===== config.mk =====
export PLATFORM = ihp-sg13g2
export DESIGN_NAME = vga_dtg_flat
export DESIGN_NICKNAME = d
export VERILOG_FILES = /design/src/rtl/vga_dtg_if.sv /design/src/rtl/vga_dtg.sv /design/src/flat_wrapper.sv
export SDC_FILE = /design/constraint.sdc
export NUM_CORES = 1
export LEC_CHECK = 0
export ABC_AREA = 1
export BUFFER_PORTS_ARGS = -buffer_cell sg13g2_buf_2
export CAP_MARGIN = 20
export CORE_MARGIN = 20
export CORE_UTILIZATION = 55
export DETAILED_ROUTE_END_ITERATION = 8
export GPL_ROUTABILITY_DRIVEN = 0
export GPL_TIMING_DRIVEN = 0
export PLACE_DENSITY = 0.8
export SYNTH_ARGS = -nofsm -noshare
export SYNTH_HDL_FRONTEND = slang
export SYNTH_SLANG_ARGS = --single-unit

===== constraint.sdc =====
create_clock -name clock -period 1.5 [get_ports clock]
set_input_delay 0.3 -clock clock [delete_from_list [all_inputs] [get_ports clock]]
set_output_delay 0.3 -clock clock [all_outputs]
set_load 0.03 [all_outputs]

===== src/rtl/vga_dtg_if.sv =====
// ---------------------------------------------------------------------------
// vga_dtg_if
//  Groups the display-timing outputs of vga_dtg so they can be handed to the
//  icon / world-map lookup stages and the colorizer as one bundle.
//
//  Signals:
//    horiz_sync    horizontal sync (active level set by the generator)
//    vert_sync     vertical sync
//    video_on      1 inside the visible window
//    pixel_column  horizontal scan position, 12 bits
//    pixel_row     vertical scan position, 12 bits
//    frame_start   one-cycle pulse while the bundle shows (0,0)
//    frame_count   16-bit frame counter, present only with DTG_FRAME_COUNT_EN
//
//  Modports: master = timing generator (drives), slave = consumers (read).
//  Optional feature macro: DTG_FRAME_COUNT_EN.
// ---------------------------------------------------------------------------
interface vga_dtg_if;
    logic        horiz_sync;
    logic        vert_sync;
    logic        video_on;
    logic [11:0] pixel_column;
    logic [11:0] pixel_row;
    logic        frame_start;
`ifdef DTG_FRAME_COUNT_EN
    logic [15:0] frame_count;
`endif

    modport master (
        output horiz_sync,
        output vert_sync,
        output video_on,
        output pixel_column,
        output pixel_row,
`ifdef DTG_FRAME_COUNT_EN
        output frame_count,
`endif
        output frame_start
    );

    modport slave (
        input horiz_sync,
        input vert_sync,
        input video_on,
        input pixel_column,
        input pixel_row,
`ifdef DTG_FRAME_COUNT_EN
        input frame_count,
`endif
        input frame_start
    );
endinterface


===== src/rtl/vga_dtg.sv =====
// ---------------------------------------------------------------------------
// vga_dtg
//  Display timing generator for the 1024x768@60Hz VGA path (65 MHz pixel
//  clock). Free-running horizontal/vertical counters are decoded into sync,
//  active-video and frame-start qualifiers; every output is registered from
//  the decode of the current counters, so all outputs lag the counters by one
//  cycle and stay mutually aligned.
//
//  Ports:
//    clock     in   pixel clock
//    reset_n   in   asynchronous active-low reset
//    vga       vga_dtg_if.master: horiz_sync, vert_sync, video_on,
//              pixel_column[11:0], pixel_row[11:0], frame_start
//              (+ frame_count[15:0] when DTG_FRAME_COUNT_EN is defined)
//
//  Optional feature macro: DTG_FRAME_COUNT_EN (adds frame_count).
// ---------------------------------------------------------------------------
module vga_dtg #(
    parameter int H_ACTIVE = 1024,
    parameter int H_FRONT  = 24,
    parameter int H_SYNC   = 136,
    parameter int H_BACK   = 160,
    parameter int V_ACTIVE = 768,
    parameter int V_FRONT  = 3,
    parameter int V_SYNC   = 6,
    parameter int V_BACK   = 29,
    parameter bit SYNC_POL = 1'b0
) (
    input  logic      clock,
    input  logic      reset_n,
    vga_dtg_if.master vga
);
    localparam int H_TOTAL = H_ACTIVE + H_FRONT + H_SYNC + H_BACK;
    localparam int V_TOTAL = V_ACTIVE + V_FRONT + V_SYNC + V_BACK;

    localparam logic [11:0] C_H_LAST   = 12'(H_TOTAL - 1);
    localparam logic [11:0] C_H_ACTIVE = 12'(H_ACTIVE);
    localparam logic [11:0] C_HS_BEGIN = 12'(H_ACTIVE + H_FRONT);
    localparam logic [11:0] C_HS_END   = 12'(H_ACTIVE + H_FRONT + H_SYNC);
    localparam logic [11:0] C_V_LAST   = 12'(V_TOTAL - 1);
    localparam logic [11:0] C_V_ACTIVE = 12'(V_ACTIVE);
    localparam logic [11:0] C_VS_BEGIN = 12'(V_ACTIVE + V_FRONT);
    localparam logic [11:0] C_VS_END   = 12'(V_ACTIVE + V_FRONT + V_SYNC);

    logic [11:0] r_hc;
    logic [11:0] r_vc;

    logic        w_h_wrap;
    logic        w_v_wrap;
    logic        w_video_on;
    logic        w_hs_active;
    logic        w_vs_active;
    logic        w_frame_start;

    logic        r_horiz_sync;
    logic        r_vert_sync;
    logic        r_video_on;
    logic [11:0] r_pixel_column;
    logic [11:0] r_pixel_row;
    logic        r_frame_start;

    assign w_h_wrap      = (r_hc == C_H_LAST);
    assign w_v_wrap      = (r_vc == C_V_LAST);
    assign w_video_on    = (r_hc < C_H_ACTIVE) && (r_vc < C_V_ACTIVE);
    assign w_hs_active   = (r_hc >= C_HS_BEGIN) && (r_hc < C_HS_END);
    // Depends on vc only, so it can only change where hc wraps to 0.
    assign w_vs_active   = (r_vc >= C_VS_BEGIN) && (r_vc < C_VS_END);
    assign w_frame_start = (r_hc == 12'd0) && (r_vc == 12'd0);

    // Scan counters: vc advances only on the line wrap.
    always_ff @(posedge clock or negedge reset_n) begin
        if (!reset_n) begin
            r_hc <= 12'd0;
            r_vc <= 12'd0;
        end else if (w_h_wrap) begin
            r_hc <= 12'd0;
            r_vc <= w_v_wrap ? 12'd0 : r_vc + 12'd1;
        end else begin
            r_hc <= r_hc + 12'd1;
        end
    end

    // Registered decode: one cycle behind the counters, all aligned.
    always_ff @(posedge clock or negedge reset_n) begin
        if (!reset_n) begin
            r_horiz_sync   <= ~SYNC_POL;
            r_vert_sync    <= ~SYNC_POL;
            r_video_on     <= 1'b0;
            r_pixel_column <= 12'd0;
            r_pixel_row    <= 12'd0;
            r_frame_start  <= 1'b0;
        end else begin
            r_horiz_sync   <= w_hs_active ? SYNC_POL : ~SYNC_POL;
            r_vert_sync    <= w_vs_active ? SYNC_POL : ~SYNC_POL;
            r_video_on     <= w_video_on;
            r_pixel_column <= r_hc;
            r_pixel_row    <= r_vc;
            r_frame_start  <= w_frame_start;
        end
    end

    assign vga.horiz_sync   = r_horiz_sync;
    assign vga.vert_sync    = r_vert_sync;
    assign vga.video_on     = r_video_on;
    assign vga.pixel_column = r_pixel_column;
    assign vga.pixel_row    = r_pixel_row;
    assign vga.frame_start  = r_frame_start;

`ifdef DTG_FRAME_COUNT_EN
    // Steps on the same edge that raises frame_start, so the first frame
    // after reset reads 1. Natural 16-bit wrap.
    logic [15:0] r_frame_count;

    always_ff @(posedge clock or negedge reset_n) begin
        if (!reset_n) begin
            r_frame_count <= 16'd0;
        end else if (w_frame_start) begin
            r_frame_count <= r_frame_count + 16'd1;
        end
    end

    assign vga.frame_count = r_frame_count;
`endif

endmodule

===== src/flat_wrapper.sv =====
// flat-port wrapper written by rule: the top's interface ports become plain ports
module vga_dtg_flat 
#(
    parameter int H_ACTIVE = 1024,
    parameter int H_FRONT  = 24,
    parameter int H_SYNC   = 136,
    parameter int H_BACK   = 160,
    parameter int V_ACTIVE = 768,
    parameter int V_FRONT  = 3,
    parameter int V_SYNC   = 6,
    parameter int V_BACK   = 29,
    parameter bit SYNC_POL = 1'b0
)
  (clock, reset_n, vga_horiz_sync, vga_vert_sync, vga_video_on, vga_pixel_column, vga_pixel_row, vga_frame_start);
  vga_dtg_if vga_i ();
  input  logic clock;
  input  logic reset_n;
  output wire logic [$bits(vga_i.horiz_sync)-1:0] vga_horiz_sync;
  output wire logic [$bits(vga_i.vert_sync)-1:0] vga_vert_sync;
  output wire logic [$bits(vga_i.video_on)-1:0] vga_video_on;
  output wire logic [$bits(vga_i.pixel_column)-1:0] vga_pixel_column;
  output wire logic [$bits(vga_i.pixel_row)-1:0] vga_pixel_row;
  output wire logic [$bits(vga_i.frame_start)-1:0] vga_frame_start;
  assign vga_horiz_sync = vga_i.horiz_sync;
  assign vga_vert_sync = vga_i.vert_sync;
  assign vga_video_on = vga_i.video_on;
  assign vga_pixel_column = vga_i.pixel_column;
  assign vga_pixel_row = vga_i.pixel_row;
  assign vga_frame_start = vga_i.frame_start;
  vga_dtg #(.H_ACTIVE(H_ACTIVE), .H_FRONT(H_FRONT), .H_SYNC(H_SYNC), .H_BACK(H_BACK), .V_ACTIVE(V_ACTIVE), .V_FRONT(V_FRONT), .V_SYNC(V_SYNC), .V_BACK(V_BACK), .SYNC_POL(SYNC_POL)) u_core (.clock(clock), .reset_n(reset_n), .vga(vga_i));
endmodule

===== ihp-sg13g2_excerpts/config.mk =====
# Some lines of ihp-sg13g2/config.mk
# The design's config.mk overrides what is set with ?=.
export DONT_USE_CELLS += \
sg13g2_lgcp_1 \
sg13g2_sighold \
sg13g2_slgcp_1 \
sg13g2_dfrbp_2
export MIN_ROUTING_LAYER    ?= Metal2
export MAX_ROUTING_LAYER    ?= Metal5

===== ihp-sg13g2_excerpts/tech.lef =====
# Some lines of ihp-sg13g2/lef/sg13g2_tech.lef
LAYER Metal1
  TYPE ROUTING ;
  DIRECTION HORIZONTAL ;
  PITCH 0.42 ;
  WIDTH 0.16 ;
END Metal1
LAYER Metal2
  TYPE ROUTING ;
  DIRECTION VERTICAL ;
  PITCH 0.48 ;
  WIDTH 0.20 ;
END Metal2
LAYER Metal3
  TYPE ROUTING ;
  DIRECTION HORIZONTAL ;
  PITCH 0.42 ;
  WIDTH 0.20 ;
END Metal3
LAYER Metal4
  TYPE ROUTING ;
  DIRECTION VERTICAL ;
  PITCH 0.48 ;
  WIDTH 0.20 ;
END Metal4
LAYER Metal5
  TYPE ROUTING ;
  DIRECTION HORIZONTAL ;
  PITCH 0.42 ;
  WIDTH 0.20 ;
END Metal5
# Some lines of ihp-sg13g2/lef/sg13g2_stdcell.lef
SITE CoreSite
  CLASS CORE ;
  SIZE 0.48 BY 3.78 ;
END CoreSite

===== ihp-sg13g2_excerpts/setRC.tcl =====
# Some lines of ihp-sg13g2/setRC.tcl
# kohm/um and pF/um, for estimates until the routed wires are extracted.
set_layer_rc -layer Metal2 -resistance 2.53519E-03 -capacitance 1.69121E-04
set_layer_rc -layer Metal3 -resistance 1.54329E-03 -capacitance 1.82832E-04
set_layer_rc -layer Metal4 -resistance 6.31424E-04 -capacitance 1.66454E-04
set_layer_rc -layer Metal5 -resistance 6.84051E-04 -capacitance 8.57431E-05
set_wire_rc -signal -resistance 2.07259E-03 -capacitance 1.73072E-04
set_wire_rc -clock -resistance 2.48603E-03 -capacitance 1.44812E-04

===== ihp-sg13g2_excerpts/cells.lib =====
/* Parts of the Liberty data used for synthesis and timing (excerpt, values as in the source).
   Cells: for some kinds of gate, the type with the most instances after synthesis of run 1. Some
   cells of the worst setup path after synthesis of run 1 are included. Some of that path's arcs
   have their delay table, in full. Of an arc's conditions, only those that set its delay on the
   path are kept. Further tables are examples, with their first few index points only. Everything
   else is left out. */
/* ihp-sg13g2/lib/sg13g2_stdcell_typ_1p20V_25C.lib */
library (sg13g2_stdcell_typ_1p20V_25C) {
  delay_model : table_lookup;
  capacitive_load_unit (1,pf);
  leakage_power_unit : "1pW";
  time_unit : "1ns";
  voltage_unit : "1V";
  nom_temperature : 25;
  nom_voltage : 1.2;
  operating_conditions (sg13g2_stdcell_typ_1p20V_25C) {
    process : 1;
    temperature : 25;
    voltage : 1.2;
  }
  lu_table_template (TIMING_DELAY_7x7ds1) {
    variable_1 : input_net_transition;
    variable_2 : total_output_net_capacitance;
  }
  power_lut_template (passive_POWER_7x1ds1) {
    variable_1 : input_transition_time;
  }
  cell (sg13g2_dfrbpq_1) {
    area : 48.9888;
    cell_leakage_power : 510.516;
    pin (Q) {
      direction : "output";
      function : "IQ";
      max_capacitance : 0.3;
    }
    pin (CLK) {
      direction : "input";
      capacitance : 0.00276968;
      internal_power () {
        rise_power (passive_POWER_7x1ds1) {
          index_1 ("0.0186, 0.0966, 0.174");
          values ( \
            "0.0110468, 0.0106605, 0.0106869" \
          );
        }
      }
    }
    pin (D) {
      direction : "input";
      capacitance : 0.00141962;
    }
    pin (RESET_B) {
      direction : "input";
      capacitance : 0.00508666;
    }
    ff (IQ,IQN) {
      clear : "RESET_B'";
      clocked_on : "CLK";
      next_state : "D";
    }
  }
  cell (sg13g2_inv_1) {
    area : 5.4432;
    cell_leakage_power : 63.0032;
    pin (Y) {
      direction : "output";
      function : "!(A)";
      max_capacitance : 0.3;
    }
    pin (A) {
      direction : "input";
      capacitance : 0.00286745;
    }
  }
  cell (sg13g2_nand2_1) {
    area : 7.2576;
    cell_leakage_power : 81.2456;
    pin (Y) {
      direction : "output";
      function : "!(A*B)";
      max_capacitance : 0.3;
    }
    pin (A) {
      direction : "input";
      capacitance : 0.00288593;
    }
    pin (B) {
      direction : "input";
      capacitance : 0.00297812;
    }
  }
  cell (sg13g2_nand3_1) {
    area : 9.072;
    pin (Y) {
      direction : "output";
      function : "!(A*B*C)";
      max_capacitance : 0.3;
      timing () {
        related_pin : "A";
        timing_sense : negative_unate;
        timing_type : combinational;
        cell_fall (TIMING_DELAY_7x7ds1) {
          index_1 ("0.0186, 0.0966, 0.174, 0.3294, 0.6408, 1.263, 2.5074");
          index_2 ("0.001, 0.0234, 0.039, 0.0648, 0.108, 0.18, 0.3");
          values ( \
            "0.0439296, 0.180243, 0.273306, 0.426913, 0.684112, 1.11264, 1.82685", \
            "0.0694206, 0.217081, 0.310674, 0.464647, 0.722055, 1.15111, 1.86538", \
            "0.0856332, 0.252329, 0.347774, 0.502035, 0.759518, 1.18809, 1.90242", \
            "0.108146, 0.311207, 0.416124, 0.575859, 0.834069, 1.2623, 1.97746", \
            "0.140848, 0.401689, 0.527262, 0.708536, 0.98259, 1.41476, 2.12781", \
            "0.187646, 0.531913, 0.692326, 0.915855, 1.23504, 1.70455, 2.43509", \
            "0.254861, 0.712685, 0.926169, 1.21319, 1.61689, 2.17871, 2.99382" \
          );
        }
      }
    }
    pin (A) {
      direction : "input";
      capacitance : 0.00287977;
    }
    pin (B) {
      direction : "input";
      capacitance : 0.00300949;
    }
    pin (C) {
      direction : "input";
      capacitance : 0.00297917;
    }
  }
  cell (sg13g2_nor2_1) {
    area : 7.2576;
    cell_leakage_power : 82.9235;
    pin (Y) {
      direction : "output";
      function : "!(A+B)";
      max_capacitance : 0.3;
    }
    pin (A) {
      direction : "input";
      capacitance : 0.00304068;
    }
    pin (B) {
      direction : "input";
      capacitance : 0.00291906;
    }
  }
  cell (sg13g2_nor2_2) {
    area : 10.8864;
    pin (Y) {
      direction : "output";
      function : "!(A+B)";
      max_capacitance : 0.3;
      timing () {
        related_pin : "A";
        timing_sense : negative_unate;
        timing_type : combinational;
        cell_rise (TIMING_DELAY_7x7ds1) {
          index_1 ("0.0186, 0.0966, 0.174, 0.3294, 0.6408, 1.263, 2.5074");
          index_2 ("0.001, 0.0234, 0.039, 0.0648, 0.108, 0.18, 0.3");
          values ( \
            "0.0393946, 0.106203, 0.15156, 0.226241, 0.351065, 0.55913, 0.905332", \
            "0.0627281, 0.136898, 0.183051, 0.258155, 0.383367, 0.591488, 0.938075", \
            "0.0745904, 0.16073, 0.209575, 0.286174, 0.411712, 0.620061, 0.966714", \
            "0.0886413, 0.198483, 0.254663, 0.338018, 0.468399, 0.678387, 1.02547", \
            "0.103554, 0.253653, 0.325128, 0.424193, 0.570256, 0.792368, 1.14477", \
            "0.12346, 0.326083, 0.422011, 0.551189, 0.728166, 0.984079, 1.36435", \
            "0.151259, 0.4223, 0.551574, 0.725507, 0.961217, 1.27751, 1.72753" \
          );
        }
      }
    }
    pin (A) {
      direction : "input";
      capacitance : 0.00580332;
    }
    pin (B) {
      direction : "input";
      capacitance : 0.00560432;
    }
  }
  cell (sg13g2_xnor2_1) {
    area : 14.5152;
    cell_leakage_power : 194.767;
    pin (Y) {
      direction : "output";
      function : "!(A^B)";
      max_capacitance : 0.3;
      timing () {
        related_pin : "B";
        timing_sense : positive_unate;
        timing_type : combinational;
        when : "A";
        cell_fall (TIMING_DELAY_7x7ds1) {
          index_1 ("0.0186, 0.0966, 0.174, 0.3294, 0.6408, 1.263, 2.5074");
          index_2 ("0.001, 0.0234, 0.039, 0.0648, 0.108, 0.18, 0.3");
          values ( \
            "0.0719399, 0.16319, 0.226812, 0.332832, 0.510714, 0.807499, 1.30246", \
            "0.103958, 0.197621, 0.261463, 0.36738, 0.544958, 0.841922, 1.3369", \
            "0.124748, 0.219568, 0.283388, 0.389361, 0.566959, 0.863857, 1.35867", \
            "0.154555, 0.252014, 0.315671, 0.421833, 0.598694, 0.895938, 1.39053", \
            "0.19492, 0.296388, 0.360298, 0.466335, 0.643191, 0.939194, 1.43381", \
            "0.244924, 0.354675, 0.419307, 0.524735, 0.701758, 0.997893, 1.49123", \
            "0.304219, 0.432399, 0.497355, 0.60497, 0.782212, 1.07803, 1.5721" \
          );
        }
      }
    }
    pin (A) {
      direction : "input";
      capacitance : 0.00562179;
    }
    pin (B) {
      direction : "input";
      capacitance : 0.00508831;
    }
  }
}

Use of the excerpt's cells after synthesis of run 1:

Instances and area
* dfrbpq_1: count 52, total area 2547.4 µm²
* nor2_1: count 21, total area 152.4 µm²
* inv_1: count 21, total area 114.3 µm²
* nand2_1: count 18, total area 130.6 µm²
* nand3_1: count 13, total area 117.9 µm²
* xnor2_1: count 8, total area 116.1 µm²
* nor2_2: count 2, total area 21.8 µm²
* other types (15): count 43, total area 486.3 µm²
* all cells: count 178, total area 3686.9 µm²

Slew, load and delay along the worst setup path after synthesis of run 1:

No wires, ideal clock.

* path type: flip-flop to flip-flop
* clock arrival at the launching flip-flop: 0.0000 ns

Arcs
* dfrbpq_1: arc CLK->Q, edges rise->rise, input slew 0.0000 ns, fanout 4, output load 0.0130 pF, arc delay 0.1823 ns, arrival at the output 0.1823 ns
* nand2_2: arc A->Y, edges rise->fall, input slew 0.0633 ns, fanout 3, output load 0.0128 pF, arc delay 0.0688 ns, arrival at the output 0.2511 ns
* nor2b_2: arc A->Y, edges fall->rise, input slew 0.0570 ns, fanout 4, output load 0.0140 pF, arc delay 0.0817 ns, arrival at the output 0.3328 ns
* nand3_1: arc A->Y, edges rise->fall, input slew 0.0809 ns, fanout 5, output load 0.0202 pF, arc delay 0.1892 ns, arrival at the output 0.5220 ns
* nor2_2: arc A->Y, edges fall->rise, input slew 0.1895 ns, fanout 5, output load 0.0294 pF, arc delay 0.1837 ns, arrival at the output 0.7057 ns
* buf_8: arc A->X, edges rise->rise, input slew 0.1519 ns, fanout 10, output load 0.0383 pF, arc delay 0.1263 ns, arrival at the output 0.8320 ns
* nand2_1: arc A->Y, edges rise->fall, input slew 0.0382 ns, fanout 1, output load 0.0051 pF, arc delay 0.0538 ns, arrival at the output 0.8858 ns
* xnor2_1: arc B->Y, edges fall->fall, input slew 0.0474 ns, fanout 1, output load 0.0014 pF, arc delay 0.0855 ns, arrival at the output 0.9713 ns

* arrival: 0.9713 ns
* data required time: 1.3766 ns
* path slack: 0.4052 ns

==> results of run 1 <==
-- cell families after synthesis --
kind of cell,after synthesis
AOI/OAI and AO/OA,11
xor gates and xnor gates,10
buffers and inverters,23
DFF,52
and+or+nand+nor,82
-- final cells by class --
class / count / area share, %
Sequential cell: 52 / 60.8
Multi-Input combinational cell: 103 / 23.6
Timing Repair Buffer: 41 / 8.36
Clock buffer: 9 / 3.12
Inverter: 22 / 2.99
Buffer: 1 / 0.563
Clock inverter: 4 / 0.520
-- final timing paths --
check,end,cells past startpoint
max in group asynchronous,u_core.r_hc[1]$_DFF_PN0_,4
worst min-delay path,u_core.vga.pixel_column[11]$_DFF_PN0_,0
min in group asynchronous,u_core.r_vc[2]$_DFFE_PN0P_,3
worst max register to register,u_core.r_vc[5]$_DFFE_PN0P_,8
worst min register to register,u_core.vga.pixel_column[11]$_DFF_PN0_,0
worst max-delay path,u_core.r_vc[5]$_DFFE_PN0P_,8
-- synthesized netlist by cell type, drive strengths merged (2+ instances only) --
cell type,n
dfrbpq,52
nor2,23
inv,22
nand2,21
nand3,13
a21oi,9
xnor2,8
nor2b,7
nor3,7
nor4,5
nand4,4
o21ai,2
xor2,2
-- power by group --
group / internal [W] / switching (W)
logic: 0.00000417 / 0.0000182
clock network: 0.000229 / 0.000276
registers: 0.00185 / 0
-- stage by stage --
step | hold slack [ns] | area, sq um | util, % | power, W | setup WS [ns]
2_1_floorplan | 0.203 | 3690 | - | 0.00187 | 0.405
3_3_place_gp | 0.210 | 3950 | 64.0 | 0.00189 | 0.269
3_5_place_dp | 0.216 | 4020 | 65.2 | 0.00189 | 0.0349
4_1_cts | 0.229 | 4170 | 67.7 | 0.00239 | 0.0206
5_1_grt | 0.240 | 4190 | 67.9 | 0.00243 | 0.0151
6_report | 0.226 | 4190 | 67.9 | 0.00237 | 0.135
-- worst max-delay path, delay by kind of cell (launching register included) --
| kind | cells | cell delay (ns) |
|---|---|---|
| compound gates | 1 | 0.10 |
| simple gates | 5 | 0.63 |
| flops | 1 | 0.22 |
| buf+inv | 2 | 0.29 |
-- flip-flops by register name, indices dropped and copies added (netlist names) --
name,cells
u_core.r_hc,12
u_core.vga.vert_sync,1
u_core.vga.video_on,1
u_core.vga.horiz_sync,1
u_core.vga.pixel_column,12
u_core.vga.frame_start,1
u_core.r_vc,12
u_core.vga.pixel_row,12
-- timing repair --
| action | 4_1_cts | 5_1_grt |
|---|---|---|
| endpoints found under the setup margin | 0 | 6 |
| setup buffers | 0 | 2 |
| gates resized for setup | 0 | 0 |
-- layer usage --
layer | track usage (%) | share of wire (%)
Metal2 | 14.5 | 54
Metal3 | 7.70 | 41
Metal4 | 0.293 | 5.0
Metal5 | 0 | 0.41
==> run_results.csv, run 1 <==
group,metric,value,unit
run_status,result_of_the_run,"completed",
detailed_routing,dr.first_iter.drc_count,42,
detailed_routing,antenna_left,0,
pwr,total_leakage_power,149,nW
clocking,tritoncts_num_sinks,52,
place,quantity_of_i_o_buffers_inserted_on_ports,29,
global_route,largest_net_degree_at_the_start_of_global_routing,9,
detailed_routing,firstDrtPassIters,4,
synth,top_post_synthesis_cells_by_area,"sg13g2_dfrbpq_1, sg13g2_nor2_1, sg13g2_nand2_1",
finish,layoutNonFillerInstCount,232,
sta,slew_violations,0,
clocking,tritoncts.num_buffers,9,
finish,mostFrequentLayoutCells,"sg13g2_dfrbpq_1, sg13g2_buf_2, sg13g2_inv_1, sg13g2_nor2_1, sg13g2_nand2_1",
synth,post_synth_and_or_nand_nor_area_fraction,19.9,%
finish,layout_commonest_cell,"sg13g2_dfrbpq_1",
finish,finalNetCount,232,
die,fp.dieArea,14900,sq um
finish,antenna_diode_instance_count,0,
clocking,cts.clk_slew.worst_paths,0.05,ns
sta,min_period_over_period,91.0,%
critical_path,setup.worst_path.start,"u_core.r_hc[0]$_DFF_PN0_",
job,max-cap-violations,0,
synth,synth_compound_gate_area_share,3.00,%
sta,number_of_setup_violations_in_the_final_report,0,
finish,layout.area.seq,2550,sq um
critical_path,worst_path_class_setup,"flip-flop to flip-flop",
sta,finalHoldViolCount,0,
synth,avgSynthCellArea,20.7,sq um
global_route,grt_overflow,0,
worst_hold_path,worst_hold_launch,"u_core.r_hc[11]$_DFF_PN0_",
synth,post_synth_instance_area,3690,sq um
synth,yosys.area_share.xor_xnor,3.94,%
finish,area_growth_syn_to_layout,13.6,%
sta,slew_headroom,91.2,%
critical_path,cp.required,1.61,ns
clocking,h-tree-depth,3,
clocking,cts_buffer_depth,2,
die,tapcell.inserted,0,
synth,post-synth-top-area-cell,"sg13g2_dfrbpq_1",
synth,yosysWarningCount,1,
finish,multi_input_area,991,sq um
synth,yosys_register_bits,52,
pwr,irDropWorstVdd,4.03,mV
detailed_routing,via_count,1378,
critical_path,worst_r2r_startpoint,"u_core.r_hc[0]$_DFF_PN0_",
critical_path,ff2ff_setup_slack,0.14,ns
global_route,grt_first_pass_wirelength,8760,microns
critical_path,crit_path_end_kind,"flip-flop",
die,rows,20,
critical_path,timing.critical_path.arrival,1.47,ns
synth,synth_comb_area_leader,"simple AND/OR/NAND/NOR gates",
detailed_routing,wl_metal4,268,microns
pwr,power_density,567,nW/um^2
critical_path,critical-path-max-stage-delay,0.22,ns
detailed_routing,metal3WireLength,2200,microns
place,detailed_place_hpwl,4140,microns
sta,skew,0.00279,ns
critical_path,timing.critical_path.cells,"nand2_2 > nor2b_2 > nand3_1 > nor2_2 > buf_8 > buf_1 > a21oi_2 > nor3_2",
detailed_routing,drcViolationCount,0,
synth,synth_cells,178,
finish,fillCellCount,273,
sta,timing.fmax,733,MHz
critical_path,crit_fanout,8,
global_route,grt_pass1_vias,1406,
synth,netlist.area_leader.share,69.1,%
sta,rsz0062_at_grt,"no",
detailed_routing,detail_route.wl_per_cell,23.1,microns
critical_path,crit_slowest_cell,"sg13g2_dfrbpq_1",
die,core-area,6170,sq um
synth,synthFlopType,"sg13g2_dfrbpq_1",
global_route,grtUsageTotal,5.41,%
worst_hold_path,timing.hold.worst.class,"flip-flop to flip-flop",
critical_path,crit_path_start_kind,"flip-flop",
synth,muxShareOfSynthArea,0,%
die,floorplan.die.height,122,microns
synth,synth.lib_cells_used.distinct,22,
place,dp.cells,217,
synth,synth-seq-area-share,69.1,%
sta,final.setup.tns,0,ns
clocking,ctsHoldBuffers,0,
clocking,tritoncts,"built",
sta,tightestPinTransition,0.221,ns
clocking,clockRootBuffer,"sg13g2_buf_4",
detailed_routing,postRouteWirelength,5370,microns
die,initial_utilization,59.8,%
detailed_routing,post_drt_via_cell_ratio,5.94,
detailed_routing,drt-metal2-wl,2880,microns
finish,post_route_cells_drive_above_1_share,22.4,%
die,pin_count,30,
clocking,insertion_delay,0.23,ns
global_route,initial_antenna_violation_count,0,
die,die_w,122,microns
sta,max_fanout_violation_count,0,
sta,final_period_demand_of_the_worst_path,1.36,ns
synth,syn-num-nets,180,
(Power assumes the default switching activity.)
==> run 2: changes to the inputs <==
- REMOVE_ABC_BUFFERS: unset -> 1
==> run 2 against run 1 <==
  * Power grew 0.22%
  * Non-clock buffer count fell by 3
  * Hold slack worse by 0.00056 ns
  * Sequential cell count stayed put
  * Clock power up 1%
  * Die area is the same
  * Critical endpoint is now u_core.r_vc[9]$_DFFE_PN0P_
  * Highest routed layer is now Metal4
==> run_results.csv, run 2 (synthesis gave the netlist of run 1 again) <==
group,metric,value,unit
critical_path,crit_fanout,6,
finish,area_growth_syn_to_layout,12.6,%
finish,antenna_diode_instance_count,0,
pwr,total_leakage_power,149,nW
finish,finalNetCount,229,
place,dp.cells,216,
finish,layout_commonest_cell,"sg13g2_dfrbpq_1",
detailed_routing,postRouteWirelength,5260,microns
global_route,grt_pass1_vias,1359,
sta,tightestPinTransition,0.226,ns
sta,skew,0.00610,ns
clocking,clockRootBuffer,"sg13g2_buf_4",
detailed_routing,antenna_left,0,
detailed_routing,drcViolationCount,0,
worst_hold_path,timing.hold.worst.class,"flip-flop to flip-flop",
job,max-cap-violations,0,
clocking,h-tree-depth,3,
clocking,cts_buffer_depth,2,
finish,mostFrequentLayoutCells,"sg13g2_dfrbpq_1, sg13g2_buf_2, sg13g2_inv_1, sg13g2_nor2_1, sg13g2_nand2_1",
sta,max_fanout_violation_count,0,
sta,number_of_setup_violations_in_the_final_report,0,
die,pin_count,30,
die,rows,20,
global_route,largest_net_degree_at_the_start_of_global_routing,9,
place,quantity_of_i_o_buffers_inserted_on_ports,29,
critical_path,critical-path-max-stage-delay,0.23,ns
clocking,tritoncts,"built",
sta,rsz0062_at_grt,"no",
pwr,irDropWorstVdd,7.49,mV
die,tapcell.inserted,0,
global_route,metal3_resource_use_gr,8.32,%
pwr,power_density,573,nW/um^2
clocking,cts.clk_slew.worst_paths,0.05,ns
global_route,global_route.usage.metal2,13.2,%
run_status,result_of_the_run,"completed",
sta,slew_headroom,91.0,%
sta,final_period_demand_of_the_worst_path,1.33,ns
critical_path,crit_path_end_kind,"flip-flop",
finish,layoutNonFillerInstCount,229,
clocking,postCtsResizedCells,0,
sta,finalHoldViolCount,0,
sta,slew_violations,0,
global_route,grt_first_pass_wirelength,8420,microns
critical_path,worst_path_class_setup,"flip-flop to flip-flop",
clocking,insertion_delay,0.23,ns
critical_path,crit_slowest_cell,"sg13g2_nand3_1",
detailed_routing,detail_route.wl_per_cell,23.0,microns
place,detailed_place_hpwl,4060,microns
global_route,grt.busiest_layer,"Metal2",
sta,final.setup.tns,0,ns
die,initial_utilization,59.8,%
critical_path,setup.worst_path.start,"u_core.r_hc[0]$_DFF_PN0_",
detailed_routing,dr.first_iter.drc_count,126,
die,floorplan.die.height,122,microns
global_route,grt_use_metal4,0,%
finish,post_route_cells_drive_above_1_share,22.3,%
detailed_routing,firstDrtPassIters,4,
sta,timing.fmax,751,MHz
critical_path,timing.critical_path.arrival,1.44,ns
clocking,cts_post_setup_buffers_inserted,0,
global_route,grt_overflow,0,
pwr,power.total,0.00238,W
clocking,tritoncts.num_buffers,9,
clocking,ctsHoldBuffers,0,
detailed_routing,via_count,1346,
global_route,grtUsageTotal,5.23,%
die,core-area,6170,sq um
die,die_w,122,microns
worst_hold_path,worst_hold_launch,"u_core.r_hc[11]$_DFF_PN0_",
detailed_routing,post_drt_via_cell_ratio,5.88,
sta,min_period_over_period,88.8,%
critical_path,timing.critical_path.cells,"nand2_2 > nor2b_2 > nand3_1 > nor2_2 > buf_1 > inv_4 > nor3_2 > nor2b_1 > nor2_1",
global_route,initial_antenna_violation_count,0,
critical_path,crit_path_start_kind,"flip-flop",
critical_path,worst_r2r_startpoint,"u_core.r_hc[0]$_DFF_PN0_",
die,fp.dieArea,14900,sq um
critical_path,cp.required,1.61,ns
clocking,tritoncts_num_sinks,52,
[run 2: cell types whose count changed in the layout (fill, tap and decap cells not counted), sizes merged]
cell	previous run	this run
buf	51	48
[run 2: cell type report]
class                           instances  area (sq um)
Multi-Input combinational cell        103           991
Clock buffer                            9           131
Inverter                               22           125
Timing Repair Buffer                   39           336
Sequential cell                        52          2550
Fill cell                             284          2020
Clock inverter                          4          21.8
[run 2: critical path, delay by kind of cell (launching register included)]
| kind | cells | cell delay, ns |
|---|---|---|
| buffers and inverters | 2 | 0.26 |
| AND/OR/NAND/NOR | 7 | 0.74 |
| flip-flops | 1 | 0.22 |
[run 2: stage by stage]
step / hold WS (ns) / area (sq um) / worst slack, ns / utilization, %
finish: 0.226 / 4150 / 0.168 / 67.3
global route: 0.234 / 4150 / 0.0633 / 67.3
CTS: 0.225 / 4150 / 0.169 / 67.3
detailed placement: 0.211 / 4000 / 0.189 / 64.8
global placement: 0.208 / 3930 / 0.132 / 63.6
floorplan: 0.203 / 3660 / 0.308 / -
[run 2: worst paths after layout]
check	slack, ns	endpoint	cells past startpoint
max in group asynchronous	0.57	u_core.vga.pixel_column[5]$_DFF_PN0_	4
min reg2reg	0.23	u_core.vga.pixel_column[11]$_DFF_PN0_	0
max reg2reg	0.17	u_core.r_vc[9]$_DFFE_PN0P_	9
min	0.23	u_core.vga.pixel_column[11]$_DFF_PN0_	0
min in group asynchronous	0.40	u_core.vga.vert_sync$_DFF_PN1_	2
max	0.17	u_core.r_vc[9]$_DFFE_PN0P_	9
[run 2: routing by layer]
layer	up-vias	routed length (microns)
Metal3	14	2260
Metal1	723	-
Metal5	-	0
Metal4	0	89
Metal2	609	2920
[run 2: where the power goes]
group | internal (W) | switching (W)
clock network | 0.000229 | 0.000282
registers | 0.00185 | 0
logic | 0.00000381 | 0.0000182
